**config.mk**
```make
export PLATFORM = asap7
export DESIGN_NAME = btn_conditioner
export DESIGN_NICKNAME = d
export VERILOG_FILES = /design/src/rtl/btn_pkg.sv /design/src/rtl/btn_channel.sv /design/src/rtl/btn_conditioner.sv
export SDC_FILE = /design/constraint.sdc
export NUM_CORES = 1
export LEC_CHECK = 0
export BUFFER_PORTS_ARGS = -buffer_cell BUFx2_ASAP7_75t_R
export CORE_MARGIN = 1
export CORE_UTILIZATION = 40
export CORNER = BC
export DETAILED_ROUTE_END_ITERATION = 6
export GPL_TIMING_DRIVEN = 0
export REMOVE_ABC_BUFFERS = 1
export SETUP_SLACK_MARGIN = 10.0
export SLEW_MARGIN = 20
export SYNTH_ARGS = -nofsm -noshare
export SYNTH_HDL_FRONTEND = slang
export SYNTH_SLANG_ARGS = --single-unit
```
**constraint.sdc**
```tcl
# times in ps, capacitances in fF
create_clock -name clk -period 390 [get_ports clk]
set_input_delay 117 -clock clk [delete_from_list [all_inputs] [get_ports clk]]
set_output_delay 117 -clock clk [all_outputs]
set_load 0.5 [all_outputs]
```
**src/rtl/btn_pkg.sv**
```systemverilog
// Shared types and default timing constants for the push-button conditioner.
package btn_pkg;

    typedef enum logic [2:0] {
        S_IDLE,
        S_DB_PRESS,
        S_PRESSED,
        S_REPEAT,
        S_DB_RELEASE
    } btn_state_t;

    localparam int TICK_DIV_DEF     = 100_000;
    localparam int DB_TICKS_DEF     = 10;
    localparam int HOLD_TICKS_DEF   = 500;
    localparam int REPEAT_TICKS_DEF = 100;

    localparam int BTN_UP    = 0;
    localparam int BTN_DOWN  = 1;
    localparam int BTN_RIGHT = 2;
    localparam int BTN_LEFT  = 3;

endpackage

```
**src/rtl/btn_channel.sv**
```systemverilog
// One button channel: 2-FF synchroniser, tick-based debounce FSM,
// press/release pulse generation and hold-to-repeat.
module btn_channel
    import btn_pkg::*;
#(
    parameter int DB_TICKS     = DB_TICKS_DEF,
    parameter int HOLD_TICKS   = HOLD_TICKS_DEF,
    parameter int REPEAT_TICKS = REPEAT_TICKS_DEF
) (
    input  logic clk,
    input  logic reset,
    input  logic tick,
    input  logic repeat_en,
    input  logic btn,
    output logic press_pulse,
    output logic release_pulse,
    output logic level,
    output logic hold
);

    localparam int DBW = $clog2(DB_TICKS + 1);
    localparam int HW  = $clog2(HOLD_TICKS + 1);
    localparam int RW  = $clog2(REPEAT_TICKS + 1);

    localparam logic [DBW-1:0] DB_LAST   = DBW'(DB_TICKS);
    localparam logic [HW-1:0]  HOLD_LAST = HW'(HOLD_TICKS);
    localparam logic [RW-1:0]  REP_LAST  = RW'(REPEAT_TICKS);

    logic [1:0]     sync_ff;
    logic           sync;
    btn_state_t     state, state_nxt;
    logic [DBW-1:0] db_cnt, db_nxt;
    logic [HW-1:0]  hold_cnt, hold_nxt;
    logic [RW-1:0]  rep_cnt, rep_nxt;
    logic           press_nxt, release_nxt, hold_flag_nxt;

    assign sync  = sync_ff[1];
    assign level = (state == S_PRESSED) || (state == S_REPEAT) || (state == S_DB_RELEASE);

    always_ff @(posedge clk or posedge reset) begin
        if (reset) begin
            sync_ff       <= '0;
            state         <= S_IDLE;
            db_cnt        <= '0;
            hold_cnt      <= '0;
            rep_cnt       <= '0;
            press_pulse   <= 1'b0;
            release_pulse <= 1'b0;
            hold          <= 1'b0;
        end else begin
            sync_ff       <= {sync_ff[0], btn};
            state         <= state_nxt;
            db_cnt        <= db_nxt;
            hold_cnt      <= hold_nxt;
            rep_cnt       <= rep_nxt;
            press_pulse   <= press_nxt;
            release_pulse <= release_nxt;
            hold          <= hold_flag_nxt;
        end
    end

    // Counters are compared on their registered value, so each threshold
    // acts one clk after the tick that reached it.
    always_comb begin
        state_nxt     = state;
        db_nxt        = db_cnt;
        hold_nxt      = hold_cnt;
        rep_nxt       = rep_cnt;
        press_nxt     = 1'b0;
        release_nxt   = 1'b0;
        hold_flag_nxt = hold;
        unique case (state)
            S_IDLE: begin
                db_nxt = '0;
                if (sync) state_nxt = S_DB_PRESS;
            end
            S_DB_PRESS: begin
                if (!sync) begin
                    state_nxt = S_IDLE;
                    db_nxt    = '0;
                end else if (db_cnt == DB_LAST) begin
                    state_nxt = S_PRESSED;
                    db_nxt    = '0;
                    hold_nxt  = '0;
                    press_nxt = 1'b1;
                end else if (tick) begin
                    db_nxt = db_cnt + 1'b1;
                end
            end
            S_PRESSED: begin
                db_nxt = '0;
                if (!sync) begin
                    state_nxt = S_DB_RELEASE;
                end else if (hold_cnt == HOLD_LAST) begin
                    state_nxt     = S_REPEAT;
                    rep_nxt       = '0;
                    hold_flag_nxt = 1'b1;
                    press_nxt     = repeat_en;
                end else if (tick) begin
                    hold_nxt = hold_cnt + 1'b1;
                end
            end
            S_REPEAT: begin
                db_nxt = '0;
                if (!sync) begin
                    state_nxt = S_DB_RELEASE;
                end else if (rep_cnt == REP_LAST) begin
                    rep_nxt   = '0;
                    press_nxt = repeat_en;
                end else if (tick) begin
                    rep_nxt = rep_cnt + 1'b1;
                end
            end
            S_DB_RELEASE: begin
                if (sync) begin
                    state_nxt     = S_PRESSED;
                    db_nxt        = '0;
                    hold_nxt      = '0;
                    hold_flag_nxt = 1'b0;
                end else if (db_cnt == DB_LAST) begin
                    state_nxt     = S_IDLE;
                    db_nxt        = '0;
                    release_nxt   = 1'b1;
                    hold_flag_nxt = 1'b0;
                end else if (tick) begin
                    db_nxt = db_cnt + 1'b1;
                end
            end
            default: state_nxt = S_IDLE;
        endcase
    end

endmodule

```
**src/rtl/btn_conditioner.sv**
```systemverilog
// Button conditioner: shared debounce-tick prescaler feeding one
// btn_channel per raw push-button input.
module btn_conditioner
    import btn_pkg::*;
#(
    parameter int               N_BTN        = 4,
    parameter int               TICK_DIV     = TICK_DIV_DEF,
    parameter int               DB_TICKS     = DB_TICKS_DEF,
    parameter int               HOLD_TICKS   = HOLD_TICKS_DEF,
    parameter int               REPEAT_TICKS = REPEAT_TICKS_DEF,
    parameter logic [N_BTN-1:0] REPEAT_EN    = 4'b0011
) (
    input  logic             clk,
    input  logic             reset,
    input  logic [N_BTN-1:0] i_btn,
    output logic [N_BTN-1:0] o_press,
    output logic [N_BTN-1:0] o_release,
    output logic [N_BTN-1:0] o_level,
    output logic [N_BTN-1:0] o_hold
);

    localparam int PW = (TICK_DIV > 1) ? $clog2(TICK_DIV) : 1;
    localparam logic [PW-1:0] PRE_LAST = PW'(TICK_DIV - 1);

    logic [PW-1:0] pre_cnt;
    logic          tick;

    assign tick = (pre_cnt == PRE_LAST);

    always_ff @(posedge clk or posedge reset) begin
        if (reset)     pre_cnt <= '0;
        else if (tick) pre_cnt <= '0;
        else           pre_cnt <= pre_cnt + 1'b1;
    end

    for (genvar i = 0; i < N_BTN; i++) begin : g_chan
        btn_channel #(
            .DB_TICKS     (DB_TICKS),
            .HOLD_TICKS   (HOLD_TICKS),
            .REPEAT_TICKS (REPEAT_TICKS)
        ) u_chan (
            .clk           (clk),
            .reset         (reset),
            .tick          (tick),
            .repeat_en     (REPEAT_EN[i]),
            .btn           (i_btn[i]),
            .press_pulse   (o_press[i]),
            .release_pulse (o_release[i]),
            .level         (o_level[i]),
            .hold          (o_hold[i])
        );
    end

endmodule
```
**asap7_excerpts/config.mk**
```make
# From asap7/config.mk (excerpt)
# The design's config.mk overrides what is set with ?=.
export DONT_USE_CELLS          = *x1p*_ASAP7* *xp*_ASAP7*
export DONT_USE_CELLS          += SDF* ICG*
export IO_PLACER_H             ?= M4
export IO_PLACER_V             ?= M5
export MIN_ROUTING_LAYER       ?= M2
export MIN_CLK_ROUTING_LAYER   ?= M4
export MAX_ROUTING_LAYER       ?= M7
```
**asap7_excerpts/tech.lef**
```lef
# From asap7/lef/asap7_tech_1x_201209.lef (excerpt)
LAYER M2
  TYPE ROUTING ;
  DIRECTION HORIZONTAL ;
  WIDTH 0.018 ;
  PITCH 0.045 0.036 ;
END M2
LAYER M3
  TYPE ROUTING ;
  DIRECTION VERTICAL ;
  PITCH 0.036 ;
  WIDTH 0.018 ;
END M3
LAYER M4
  TYPE ROUTING ;
  DIRECTION HORIZONTAL ;
  PITCH 0.048 ;
  WIDTH 0.024 ;
END M4
LAYER M5
  TYPE ROUTING ;
  DIRECTION VERTICAL ;
  PITCH 0.048 ;
  WIDTH 0.024 ;
END M5
LAYER M6
  TYPE ROUTING ;
  DIRECTION HORIZONTAL ;
  PITCH 0.064 ;
  WIDTH 0.032 ;
END M6
LAYER M7
  TYPE ROUTING ;
  DIRECTION VERTICAL ;
  PITCH 0.064 ;
  WIDTH 0.032 ;
  TYPE ROUTING ;
  DIRECTION VERTICAL ;
END M7
# From asap7/lef/asap7sc7p5t_28_R_1x_220121a.lef (excerpt)
SITE asap7sc7p5t
  CLASS CORE ;
  SIZE 0.054 BY 0.270 ;
END asap7sc7p5t
```
**asap7_excerpts/setRC.tcl**
```tcl
# From asap7/setRC.tcl (excerpt)
# Resistance in kohm and capacitance in fF, per um of wire. Final timing uses extracted values instead.
set_layer_rc -layer M2 -resistance 4.62311E-02 -capacitance 1.84542E-01
set_layer_rc -layer M3 -resistance 3.63251E-02 -capacitance 1.53955E-01
set_layer_rc -layer M4 -resistance 2.03083E-02 -capacitance 1.89434E-01
set_layer_rc -layer M5 -resistance 1.93005E-02 -capacitance 1.71593E-01
set_layer_rc -layer M6 -resistance 1.18619E-02 -capacitance 1.76146E-01
set_layer_rc -layer M7 -resistance 1.25311E-02 -capacitance 1.47030E-01
set_wire_rc -signal -resistance 3.23151E-02 -capacitance 1.73323E-01
set_wire_rc -clock -resistance 5.13971E-02 -capacitance 1.44549E-01
```
**asap7_excerpts/cells.lib**
```liberty
/* Excerpt of the cell library that the flow read, with its values unchanged. It holds, for a
   selection of cell families, the type with the most total area after synthesis (run 1). Some cells
   of the worst setup path after layout (run 1) are included. Some of that path's arcs have their
   delay table, in full. The other tables are samples, cut to their first index points. All files
   have the units and conditions of the first. Other cells, attributes and tables are omitted. */
/* asap7/lib/NLDM/asap7sc7p5t_AO_RVT_FF_nldm_211120.lib.gz */
library (asap7sc7p5t_AO_RVT_FF_nldm_211120) {
  delay_model : table_lookup;
  capacitive_load_unit (1,ff);
  leakage_power_unit : "1pW";
  time_unit : "1ps";
  voltage_unit : "1V";
  input_threshold_pct_fall : 50;
  input_threshold_pct_rise : 50;
  nom_temperature : 0;
  nom_voltage : 0.77;
  output_threshold_pct_fall : 50;
  output_threshold_pct_rise : 50;
  slew_lower_threshold_pct_fall : 10;
  slew_lower_threshold_pct_rise : 10;
  slew_upper_threshold_pct_fall : 90;
  slew_upper_threshold_pct_rise : 90;
  operating_conditions (PVT_0P77V_0C) {
    process : 1;
    temperature : 0;
    voltage : 0.77;
  }
  power_lut_template (power_template_7x7_x1) {
    variable_1 : input_transition_time;
    variable_2 : total_output_net_capacitance;
  }
  cell (AO21x1_ASAP7_75t_R) {
    area : 0.08748;
    leakage_power () {
      value : 82.0151;
    }
    pin (Y) {
      direction : output;
      function : "(A1 * A2) + (B)";
      max_capacitance : 46.08;
      internal_power () {
        related_pin : "B";
        when : "(!A1 * !A2)";
        rise_power (power_template_7x7_x1) {
          index_1 ("5, 10");
          index_2 ("0.72, 1.44");
          values ( \
            "0.124563, 0.130423", \
            "0.118582, 0.123404" \
          );
        }
      }
    }
    pin (A1) {
      direction : input;
      capacitance : 0.620008;
    }
    pin (A2) {
      direction : input;
      capacitance : 0.634173;
    }
    pin (B) {
      direction : input;
      capacitance : 0.634463;
    }
  }
}
/* asap7/lib/NLDM/asap7sc7p5t_INVBUF_RVT_FF_nldm_220122.lib.gz */
library (asap7sc7p5t_INVBUF_RVT_FF_nldm_211120) {
  cell (INVx1_ASAP7_75t_R) {
    area : 0.04374;
    leakage_power () {
      value : 32.6162;
    }
    pin (Y) {
      direction : output;
      function : "!A";
      max_capacitance : 46.08;
    }
    pin (A) {
      direction : input;
      capacitance : 0.683716;
    }
  }
}
/* asap7/lib/NLDM/asap7sc7p5t_SIMPLE_RVT_FF_nldm_211120.lib.gz */
library (asap7sc7p5t_SIMPLE_RVT_FF_nldm_250407) {
  lu_table_template (delay_template_7x7) {
    variable_1 : input_net_transition;
    variable_2 : total_output_net_capacitance;
  }
  cell (AND3x1_ASAP7_75t_R) {
    area : 0.08748;
    cell_leakage_power : 64.4823;
    leakage_power () {
      value : 64.4823;
    }
    pin (Y) {
      direction : output;
      function : "(A * B * C)";
      max_capacitance : 46.08;
    }
    pin (A) {
      direction : input;
      capacitance : 0.653322;
    }
    pin (B) {
      direction : input;
      capacitance : 0.612447;
    }
    pin (C) {
      direction : input;
      capacitance : 0.645417;
    }
  }
  cell (NAND2x1_ASAP7_75t_R) {
    area : 0.08748;
    pin (Y) {
      direction : output;
      function : "(!A) + (!B)";
      max_capacitance : 46.08;
      timing () {
        related_pin : "B";
        timing_sense : negative_unate;
        timing_type : combinational;
        cell_rise (delay_template_7x7) {
          index_1 ("5, 10, 20, 40, 80, 160, 320");
          index_2 ("0.72, 1.44, 2.88, 5.76, 11.52, 23.04, 46.08");
          values ( \
            "6.22961, 8.31209, 12.2772, 19.9626, 35.14, 65.3641, 125.764", \
            "7.80387, 9.91639, 13.8902, 21.6295, 36.8554, 67.1283, 127.512", \
            "10.0462, 12.84, 17.2648, 25.0184, 40.2995, 70.6058, 131.058", \
            "13.3297, 16.99, 22.7989, 31.8865, 47.2529, 77.6117, 138.115", \
            "18.2496, 23.0692, 30.6842, 42.7136, 61.0688, 91.7357, 152.261", \
            "25.8527, 32.0535, 42.1948, 58.0262, 82.2779, 119.461, 180.477", \
            "38.1517, 46.3585, 59.5284, 80.5217, 112.785, 161.697, 236.168" \
          );
        }
      }
    }
    pin (A) {
      direction : input;
      capacitance : 1.07898;
    }
    pin (B) {
      direction : input;
      capacitance : 1.08055;
    }
  }
  cell (OR3x1_ASAP7_75t_R) {
    area : 0.08748;
    cell_leakage_power : 72.8067;
    leakage_power () {
      value : 72.8067;
    }
    pin (Y) {
      direction : output;
      function : "(A) + (B) + (C)";
      max_capacitance : 46.08;
    }
    pin (A) {
      direction : input;
      capacitance : 0.653695;
    }
    pin (B) {
      direction : input;
      capacitance : 0.613187;
    }
    pin (C) {
      direction : input;
      capacitance : 0.646268;
    }
  }
}
/* asap7/lib/NLDM/asap7sc7p5t_SEQ_RVT_FF_nldm_220123.lib */
library (asap7sc7p5t_SEQ_RVT_FF_nldm_220123) {
  lu_table_template (delay_template_7x7) {
    variable_1 : input_net_transition;
    variable_2 : total_output_net_capacitance;
  }
  power_lut_template (passive_power_template_7x1) {
    variable_1 : input_transition_time;
  }
  cell (DFFASRHQNx1_ASAP7_75t_R) {
    area : 0.37908;
    leakage_power () {
      value : 190.671;
    }
    pin (QN) {
      direction : output;
      function : "IQN";
      max_capacitance : 46.08;
      timing () {
        related_pin : "CLK";
        timing_sense : non_unate;
        timing_type : rising_edge;
        cell_fall (delay_template_7x7) {
          index_1 ("5, 10, 20, 40, 80, 160, 320");
          index_2 ("0.72, 1.44, 2.88, 5.76, 11.52, 23.04, 46.08");
          values ( \
            "36.5224, 40.4407, 46.7566, 56.3899, 71.9257, 99.6584, 153.253", \
            "38.0546, 41.9779, 48.2945, 57.9249, 73.4601, 101.169, 154.744", \
            "40.8568, 44.7739, 51.0991, 60.73, 76.2625, 103.966, 157.508", \
            "45.0069, 48.9207, 55.2367, 64.8754, 80.4174, 108.155, 161.747", \
            "50.5199, 54.4289, 60.7485, 70.3828, 85.9414, 113.695, 167.257", \
            "57.7569, 61.6462, 67.9493, 77.5765, 93.1119, 120.851, 174.49", \
            "66.8251, 70.6945, 76.9778, 86.5942, 102.135, 129.85, 183.41" \
          );
        }
      }
    }
    pin (CLK) {
      direction : input;
      capacitance : 0.503152;
      internal_power () {
        when : "(!D * !RESETN * !SETN * !QN)";
        rise_power (passive_power_template_7x1) {
          index_1 ("5, 10, 20");
          values ( \
            "0.3345, 0.32966, 0.324972" \
          );
        }
      }
    }
    pin (D) {
      direction : input;
      capacitance : 0.623429;
    }
    pin (RESETN) {
      direction : input;
      capacitance : 0.802909;
    }
    pin (SETN) {
      direction : input;
      capacitance : 1.16446;
    }
    ff (IQN,IQNN) {
      clear : "!SETN";
      clocked_on : "CLK";
      next_state : "!D";
      preset : "!RESETN";
    }
  }
}
```
======== Word-level counts from Yosys, hierarchy flattened ========
Cells that the tools add are included.
storage, ports and cells
  input bits .............................. 6
  logic and storage cells ................. 310
  register bits ........................... 115
operators by class
  muxes and demuxes ....................... 145
  add/sub/neg operators ................... 11
  reduce and logical (&&, ||, !) cells .... 44
  eq/ne operators ......................... 79
operators by type and width
  kind                     count
  $mux W9                  24
  $pmux W9 S3              4
  $mux W3                  32
  $mux W7                  10
  $mux W4                  16
  $pmux W3 S5              4
  $pmux W4 S3              4
  $ne A2 B1 Y1 const B     23
  $mux W1                  42
  $add A9 B1 Y9 const B    4
  $eq A9 B9 Y1 const B     4
  $ne A2 B2 Y1 const B     15
  $reduce_and A5 Y1        6
  $pmux W7 S2              2
  $reduce_and A7 Y1        4
  $ne A3 B3 Y1 const B     9
  $eq A3 B2 Y1 const B     8
  $reduce_bool A3 Y1       8
  $add A17 B1 Y17 const B  1
  $eq A17 B17 Y1 const B   1
  $mux W17                 1
  $add A4 B1 Y4 const B    4
  $eq A4 B4 Y1 const B     4
  $reduce_and A4 Y1        4
  11 further kinds         45

======== Logic depth before layout (Yosys ltp) ========
Gate-level depths: netlist (run 1).
  depth in word-level cells ............... 5
  depth in mapped cells ................... 8
  gate-level depth less buffers ........... 6

======== Hierarchy ========
A second synthesis (run 1) with hierarchy kept.
second synthesis, totals
  cell total of the unflattened synthesis .. 826
  area total of the unflattened synthesis .. 113.010 um2
by module, submodules not included
  module                              area each (um2)  seq. area each (um2)  cells each  times used
  btn_channel (g_chan[1].u_chan ...)  24.626           10.614                187         2
  btn_channel (g_chan[3].u_chan)      26.127           10.614                194         1
  btn_channel (g_chan[0].u_chan)      25.209           10.614                184         1
  btn_conditioner                     12.422           6.444                 74          1

======== Worst setup path after synthesis (run 1) ========
Ideal clock, no wire load.
  path type ............................... reg-to-reg
  start ................................... reg pre_cnt[0]
  end ..................................... reg g_chan[1].u_chan.db_cnt[3]
  buffers on the path ..................... 1
  period minus slack after synthesis ...... 271.9 ps
  cell stages (with the launch flop) ...... 8
  path slack .............................. 118.1 ps
  data required time ...................... 375.4 ps
  arrival time ............................ 257.2 ps
  library setup time ...................... 14.6 ps
  cell sequence ........................... DFFASRHQNx1 > OR5x1 > OR5x1 > OR3x2 > BUFx3 > OR5x1 > XNOR2x1 > AND2x2
on the way
  cells in the longest elaborated chain, start to end .. 5
RTL lines
  element                            RTL line               RTL
  from (decl)                        btn_conditioner.sv:25  logic [PW-1:0] pre_cnt;
  from (signal assigned)             btn_conditioner.sv:33  else pre_cnt <= pre_cnt + 1'b1;
  $eq A17 B17 Y1 (*)                 btn_conditioner.sv:28  assign tick = (pre_cnt == PRE_LAST);
  $mux W4 (*) (2 in a row)           -
  $mux W4, on equally long branches  -
  $pmux W4 S3 (*)                    -
  to (signal assigned)               btn_channel.sv:53      db_cnt <= db_nxt;
  to (decl)                          btn_channel.sv:32      logic [DBW-1:0] db_cnt, db_nxt;
Mark *: on every way between the ends. The rest lies on a longest branch, timed or not.
A chain may end at the register's enable or synchronous reset.

======== Worst setup path after layout (run 1) ========
  start ................................... reg pre_cnt[0]
  end ..................................... reg g_chan[0].u_chan.hold_cnt[2]
on the way
  cells in the longest elaborated chain, start to end .. 3
RTL lines
  element                      RTL line               RTL
  $eq A17 B17 Y1               btn_conditioner.sv:28
  $ne A2 B1 Y1 (no line)       -
  $reduce_and A7 Y1 (no line)  -
  to (signal assigned)         btn_channel.sv:54      hold_cnt <= hold_nxt;
  to (decl)                    btn_channel.sv:33      logic [HW-1:0] hold_cnt, hold_nxt;
Every way passes these cells.

======== Use of the excerpt's cells after synthesis (run 1) ========
instances and area
  cell              count  total area (um2)
  DFFASRHQNx1       115    43.594
  AO21x1            61     5.336
  AND3x1            51     4.461
  INVx1             100    4.374
  OR3x1             38     3.324
  NAND2x1           34     2.974
  other types (29)  311    33.184
  total             710    97.249

======== Worst setup path after layout (run 1), arc by arc ========
Loads are pin plus wire capacitance. Wire resistance can move a delay away from a plain table lookup.
start of the path
  path type ............................... reg-to-reg
  clock arrival at the launching flip-flop .. 61.2 ps
arcs
  cell         timing arc  transitions   wire delay to the input (ps)  input transition (ps)  load (fF)  arc delay (ps)
  DFFASRHQNx1  CLK -> QN   rise -> fall  0.0                           11.2                   4.72       54.5
  OR5x1        A -> Y      fall -> fall  0.4                           38.0                   5.58       48.5
  OR5x1        E -> Y      fall -> fall  1.3                           37.9                   4.33       48.3
  OR3x2        C -> Y      fall -> fall  0.4                           31.5                   31.99      66.7
  OR3x1        A -> Y      fall -> fall  2.9                           92.3                   10.12      59.4
  OR4x1        D -> Y      fall -> fall  0.7                           58.2                   1.13       33.4
  NAND2x1      B -> Y      fall -> rise  0.1                           12.8                   0.75       8.5
end of the path
  arrival time ............................ 386.4 ps
  data required time ...................... 435.3 ps
  path slack .............................. 48.8 ps

==> results of run 1 <==
==> cells by family (layout without fill, tap and decap cells) <==
group | Yosys count | after routing | share of synthesized area [%]
other | 1 | 115 | 0.0450
AOI/OAI and AO/OA | 159 | 159 | 18.0
and+or+nand+nor | 282 | 282 | 27.1
xor gates and xnor gates | 16 | 16 | 2.68
buffers and inverters | 137 | 154 | 7.29
DFF | 115 | 115 | 44.8
==> registers in the layout, summed over array words and instances, names as in the netlist <==
register                     count
g_chan.u_chan.db_cnt            16
g_chan.u_chan.hold               4
g_chan.u_chan.hold_cnt          36
g_chan.u_chan.press_pulse        4
g_chan.u_chan.release_pulse      4
g_chan.u_chan.rep_cnt           14
g_chan.u_chan.state             12
g_chan.u_chan.sync_ff            8
pre_cnt                         17
==> per-stage QoR <==
step                hold slack, ps  cells  setup slack (ps)
finish                        28.8    955              48.8
global route                  31.0    955              37.7
CTS                           30.8    955              47.4
detailed placement            31.3    924              51.8
global placement              31.3    922             -21.6
floorplan                     30.8    787              60.2
==> worst paths after layout <==
check                                                            from  slack (ps)                                        to
worst max-delay path                             pre_cnt[0]$_DFF_PP0_          49  g_chan[0].u_chan.hold_cnt[2]$_DFFE_PP0P_
worst min-delay path            g_chan[2].u_chan.sync_ff[0]$_DFF_PP0_          29     g_chan[2].u_chan.sync_ff[1]$_DFF_PP0_
worst max register to register                   pre_cnt[0]$_DFF_PP0_          49  g_chan[0].u_chan.hold_cnt[2]$_DFFE_PP0P_
worst min register to register  g_chan[2].u_chan.sync_ff[0]$_DFF_PP0_          29     g_chan[2].u_chan.sync_ff[1]$_DFF_PP0_
max in group asynchronous                                       reset         256                      pre_cnt[9]$_DFF_PP0_
min in group asynchronous                                       reset          66    g_chan[2].u_chan.db_cnt[1]$_DFFE_PP0P_
==> placed cells by master (no fill, tap or decap), drive strengths merged, types with 5 or more instances in the layout <==
cell type	instances
AO22	5
OAI21	21
AND2	38
OR4	23
OA211	14
DFFASRHQN	115
AND4	22
AO221	13
OR5	15
OR2	21
AO21	62
NOR2	24
XOR2	9
NAND2	34
TIEHI	115
XNOR2	7
BUF	47
OR3	39
AND5	11
AND3	51
AOI21	17
INV	107
OA21	15
==> layout make-up <==
type | instances | share of cell area [%]
well taps | 114 | 3.01
clock inverters | 7 | 0.463
multi-input cells | 457 | 42.2
inverters | 100 | 3.99
repair buffers | 23 | 1.97
tie cells | 115 | 4.56
clock buffers | 24 | 4.28
flip-flops and latches | 115 | 39.5
==> power by group <==
part           internal, mW  leakage, nW  switching (mW)  total, mW
sequential            0.257         11.8         0.00365      0.261
clock                 0.345         4.81           0.191      0.536
combinational       0.00760         37.1          0.0260     0.0336
==> per-layer routing <==
| layer | GRT usage [%] | wire length, um | up-vias |
|---|---|---|---|
| M1 | - | - | 2601 |
| M2 | 16.1 | 696 | 3801 |
| M3 | 12.9 | 803 | 227 |
| M4 | 1.69 | 89 | 33 |
| M5 | 1.59 | 28 | 0 |
| M6 | 0 | 0 | 0 |
| M7 | 0 | 0 | - |
==> flow_metrics.tcl, run 1 <==
set metrics [dict create \
    antenna_left 0 \
    synth_flop_cell "DFFASRHQNx1" \
    rsz0062_at_grt "no" \
    ir_drop_mv 2.80 \
    max_stage_delay_ps 67 \
    endpoint_kind "flop" \
    outcome "finished clean" \
    wire_per_inst_um 1.69 \
    max_cap_viol_count 0 \
    hp-class "flop to flop" \
    whs_path_depth 1 \
    synth.area.top_cells "DFFASRHQNx1, AO21x1, AND3x1" \
    p_per_area_nw_per_um2 7530 \
    core_um2 239 \
    cts.repair.resized 0 \
    final_layout_size_suffix_gt1_share_pct 19.3 \
    maxSlewViolCount 0 \
    grt_max_degree 49 \
    antenna_cells 0 \
    synth.yosys.warnings 1 \
    crit_cells 6 \
    leakagePower_nw 53.7 \
    critPathKind "flop to flop" \
    die_w_um 17.6 \
    yosysUniqueCellTypes 35 \
    clock_skew_ps 3.97 \
    ys_seq_area_share_pct 44.8 \
    critPathLaunchType "flop" \
    fmax_mhz 2930 \
    required_ps 435 \
    seq_area_um2 43.6 \
    dp_hpwl_um 1120 \
    dieArea_um2 309 \
    fillers 1285 \
    final_area_um2 110 \
    hold_buffers 0 \
    ios 22 \
    fin_crit_ps 341 \
    cts_tree "built" \
    nets 835 \
    groute.usage.overall_pct 6.57 \
    worst_pin_slew_ps 105 \
    drt-pass1-iter-count 4 \
    ys_ff_latch 115 \
    cp_max_fo 33 \
    synth_top_area_cell "DFFASRHQNx1" \
    cp_cell_sequence "OR5x1 > OR5x1 > OR3x2 > OR3x1 > OR4x1 > NAND2x1" \
    via_count 6662 \
    crit_buf_inv 0 \
    relSlewSlack_pct 67.1 \
    cts_made_buffers 17 \
    yosysTopAreaCellShare_pct 44.8 \
    viasPerCell 6.98 \
    yosys-top-cells-count "DFFASRHQNx1, INVx1, AO21x1" \
    htree_num_levels 4 \
    rows 57 \
    grt_first_pass_wirelength_um 2750 \
    grt_pass1_vias 5984 \
    drt_iter0_markers 188 \
    root_buffer "BUFx4" \
    postCtsSetupBuffers 0 \
    async_flop_share_pct 100 \
    worst-r2r-cell-count 6 \
    clkSinkCount 115 \
    io_buffers 21 \
    hold_viol_final 0 \
    finalPower_mw 0.830 \
    setup_viol_count_final 0 \
    clkTransAtPathRegs_ps 11 \
    crit_arrival_ps 386 \
    area_growth_syn_to_layout_pct 13.4 \
    die_h_um 17.6 \
    drc_errors 0 \
    yosysMostFrequentCell "DFFASRHQNx1" \
    placed_cell_area_um2 105 \
    routed_wl_um 1620 \
    initial_core_util_pct 40.6 \
    worstSkewPairLatency_ps 62 \
    synth_area_um2 97.2 \
    grt_overflow 0 \
    post-route-period-util_pct 87.5 \
    fin_setup_tns_ps 0 \
    path_delay_family "simple AND/OR/NAND/NOR gates" \
    synth_area_per_cell_um2 0.137 \
    critPathSlowestCell "OR3x2" \
    place.gp.congestion 0.542 \
    multi_input_area_um2 46.5 \
    post-route-util_pct 46.1 \
    crit_top_cell "OR5x1" \
    syn_inst 710 \
    cts_buffer_depth 2 \
]
Power figures use the tool's default switching activity.
==> run 2: changes to the inputs <==
Settings changed: SYNTH_HIERARCHICAL set to 1, SYNTH_MINIMUM_KEEP_SIZE set to 0.
==> run 2 against run 1 <==
  * Sequential power up 12%
  * Wire length up 17%
  * Count of clock-buffer cells in the layout down 4
  * Critical path depth up 2
  * Sequential share of layout area down 0.62 points
  * Cell count up 15%
  * Sequential cell count up 14
  * Worst setup slack worse by 15 ps
  * Clock skew down 0.052 ps
  * Power up 1.7%
==> flow_metrics.tcl, run 2 <==
set metrics [dict create \
    io_buffers 21 \
    viasPerCell 7.08 \
    antenna_left 0 \
    finalPower_mw 0.845 \
    fmax_mhz 2810 \
    grt_max_degree 29 \
    yosysUniqueCellTypes 46 \
    htree_num_levels 4 \
    path_delay_family "simple AND/OR/NAND/NOR gates" \
    wire_per_inst_um 1.73 \
    final_layout_size_suffix_gt1_share_pct 20.6 \
    worstHoldStart "g_chan[2].u_chan/sync_ff[0]$_DFF_PP0_" \
    async_flop_share_pct 100 \
    nets 969 \
    timing.rr.end "g_chan[0].u_chan/hold_cnt[7]$_DFFE_PP0P_" \
    preCtsSetupSlack_ps 33.4 \
    cp_cell_sequence "OR5x1 > OR5x1 > INVx1 > INVx1 > AND4x2 > AO31x2 > NOR3x1 > AO32x1" \
    largest_reg_flops 36 \
    synth_area_per_cell_um2 0.137 \
    cts.repair.resized 0 \
    fin_crit_ps 356 \
    setup_viol_count_final 0 \
    cts_made_buffers 17 \
    area_growth_syn_to_layout_pct 11.2 \
    dp_hpwl_um 1330 \
    groute.usage.overall_pct 6.70 \
    grt_pass1_vias 6958 \
    die_w_um 18.8 \
    endpoint_kind "flop" \
    maxSlewViolCount 0 \
    drt_iter0_markers 213 \
    yosysTopAreaCellShare_pct 43.3 \
    drt-pass1-iter-count 4 \
    via_count 7765 \
    hold_viol_final 0 \
    syn_inst 826 \
    outcome "finished clean" \
    core_um2 276 \
    drc_errors 0 \
    place.gp.congestion 0.560 \
    ys_seq_area_share_pct 43.3 \
    cts_tree "built" \
    routed_wl_um 1890 \
    synth_area_um2 113 \
    critPathKind "flop to flop" \
    worst_pin_slew_ps 179 \
    grt_overflow 0 \
    leakagePower_nw 61.8 \
    top_register "g_chan.u_chan/hold_cnt" \
    final_common_cell "TIEHIx1" \
    final_cell_mix "TIEHIx1, DFFASRHQNx1, INVx1" \
    crit_buf_inv 2 \
    max_cap_viol_count 0 \
    ir_drop_mv 2.87 \
    post-route-period-util_pct 91.3 \
    p_per_area_nw_per_um2 6720 \
    yosysMostFrequentCell "DFFASRHQNx1" \
    crit_arrival_ps 403 \
    root_buffer "BUFx4" \
    synth.area.top_cells "DFFASRHQNx1, INVx1, AND3x1" \
    rsz0062_at_grt "no" \
    reg2reg_slack_ps 34 \
    synth.yosys.warnings 36 \
    max_stage_delay_ps 54 \
    worst_slack_ps 33.8 \
    rows 61 \
    grt_first_pass_wirelength_um 3150 \
    critPathLaunchType "flop" \
    fin_setup_tns_ps 0 \
    worstHoldEndpoint "g_chan[2].u_chan/sync_ff[1]$_DFF_PP0_" \
    synth_flop_cell "DFFASRHQNx1" \
    reg_top3 "g_chan.u_chan/hold_cnt: 36 flops, g_chan.u_chan/rep_cnt: 28 flops, pre_cnt: 17 flops" \
    clkTransAtPathRegs_ps 12 \
    critPathSlowestCell "DFFASRHQNx1" \
    hp-class "flop to flop" \
    ios 22 \
    ys_ff_latch 129 \
    cp_max_fo 13 \
    cts_buffer_depth 2 \
    die_h_um 18.8 \
    clock_skew_ps 3.92 \
    worst-r2r-cell-count 8 \
    hold_buffers 0 \
    relSlewSlack_pct 43.9 \
    clkSinkCount 129 \
    initial_core_util_pct 41.0 \
    required_ps 437 \
    worstSkewPairLatency_ps 62 \
    antenna_cells 0 \
    r2r-start "pre_cnt[0]$_DFF_PP0_" \
    dieArea_um2 354 \
    postCtsSetupBuffers 0 \
    synth_top_area_cell "DFFASRHQNx1" \
    yosys-top-cells-count "DFFASRHQNx1, INVx1, AND3x1" \
    whs_path_depth 1 \
]
## run 2: changes by cell type after synthesis, moves of 12 or more
cell         previous run  this run
OAI21x1                21        35
OA21x2                 15        32
OR4x1                  23        39
DFFASRHQNx1           115       129
BUFx2                  36        13
OAI22x1                 1        13
INVx1                 100       125
## run 2: cell type report
class                   count  area, um2
fillers                  1432        150
multi-input cells         531       55.2
flip-flops and latches    129       48.9
tie cells                 133       5.82
inverters                 130       5.80
clock buffers              20       3.95
well taps                 122       3.56
repair buffers             21       1.53
clock inverters            11      0.933
## run 2: through the flow
stage / cell area (um2) / utilization [%] / hold slack, ps / instances
after floorplan: 116 / - / 30.8 / 923
after global placement: 121 / 43.8 / 30.9 / 1066
after detailed placement: 121 / 43.8 / 31.2 / 1066
after CTS: 126 / 45.6 / 31.2 / 1097
after global routing: 126 / 45.6 / 33.0 / 1097
final: 126 / 45.6 / 31.3 / 1097
## run 2: metal layers
layer	vias up	GRT usage, %	wire (um)
M6	0	0	0
M7	-	0	0
M1	3049	-	-
M4	21	1.84	103
M2	4430	16.5	824
M3	265	13.1	944
M5	0	1.46	21
## run 2: worst max-delay path by stage
stage / start / to / slack, ps / cells past startpoint
global route: pre_cnt[0]$_DFF_PP0_ / g_chan[0].u_chan/hold_cnt[8]$_DFFE_PP0P_ / 17 / 8
CTS: pre_cnt[0]$_DFF_PP0_ / g_chan[0].u_chan/hold_cnt[7]$_DFFE_PP0P_ / 31 / 8
global placement: pre_cnt[0]$_DFF_PP0_ / g_chan[0].u_chan/hold_cnt[5]$_DFFE_PP0P_ / 35 / 8
detailed placement: pre_cnt[0]$_DFF_PP0_ / g_chan[0].u_chan/hold_cnt[7]$_DFFE_PP0P_ / 33 / 8
floorplan: pre_cnt[0]$_DFF_PP0_ / g_chan[0].u_chan/hold_cnt[5]$_DFFE_PP0P_ / 81 / 8
finish: pre_cnt[0]$_DFF_PP0_ / g_chan[0].u_chan/hold_cnt[7]$_DFFE_PP0P_ / 34 / 8
## run 2: kinds of logic (layout without fill, tap and decap cells)
family          Yosys count  after routing  share of synthesized area [%]
simple gates            335            335                           28.4
compound gates          186            186                           19.0
buf+inv                 160            182                           7.66
flops                   129            129                           43.3
xor+xnor                 10             10                           1.42
other cells               6            133                          0.232
## run 2: power by group
part           total (mW)  internal, mW  switching, mW
Sequential          0.292         0.286        0.00581
Clock               0.517         0.298          0.219
Combinational      0.0355       0.00635         0.0291
Total               0.845         0.591          0.254
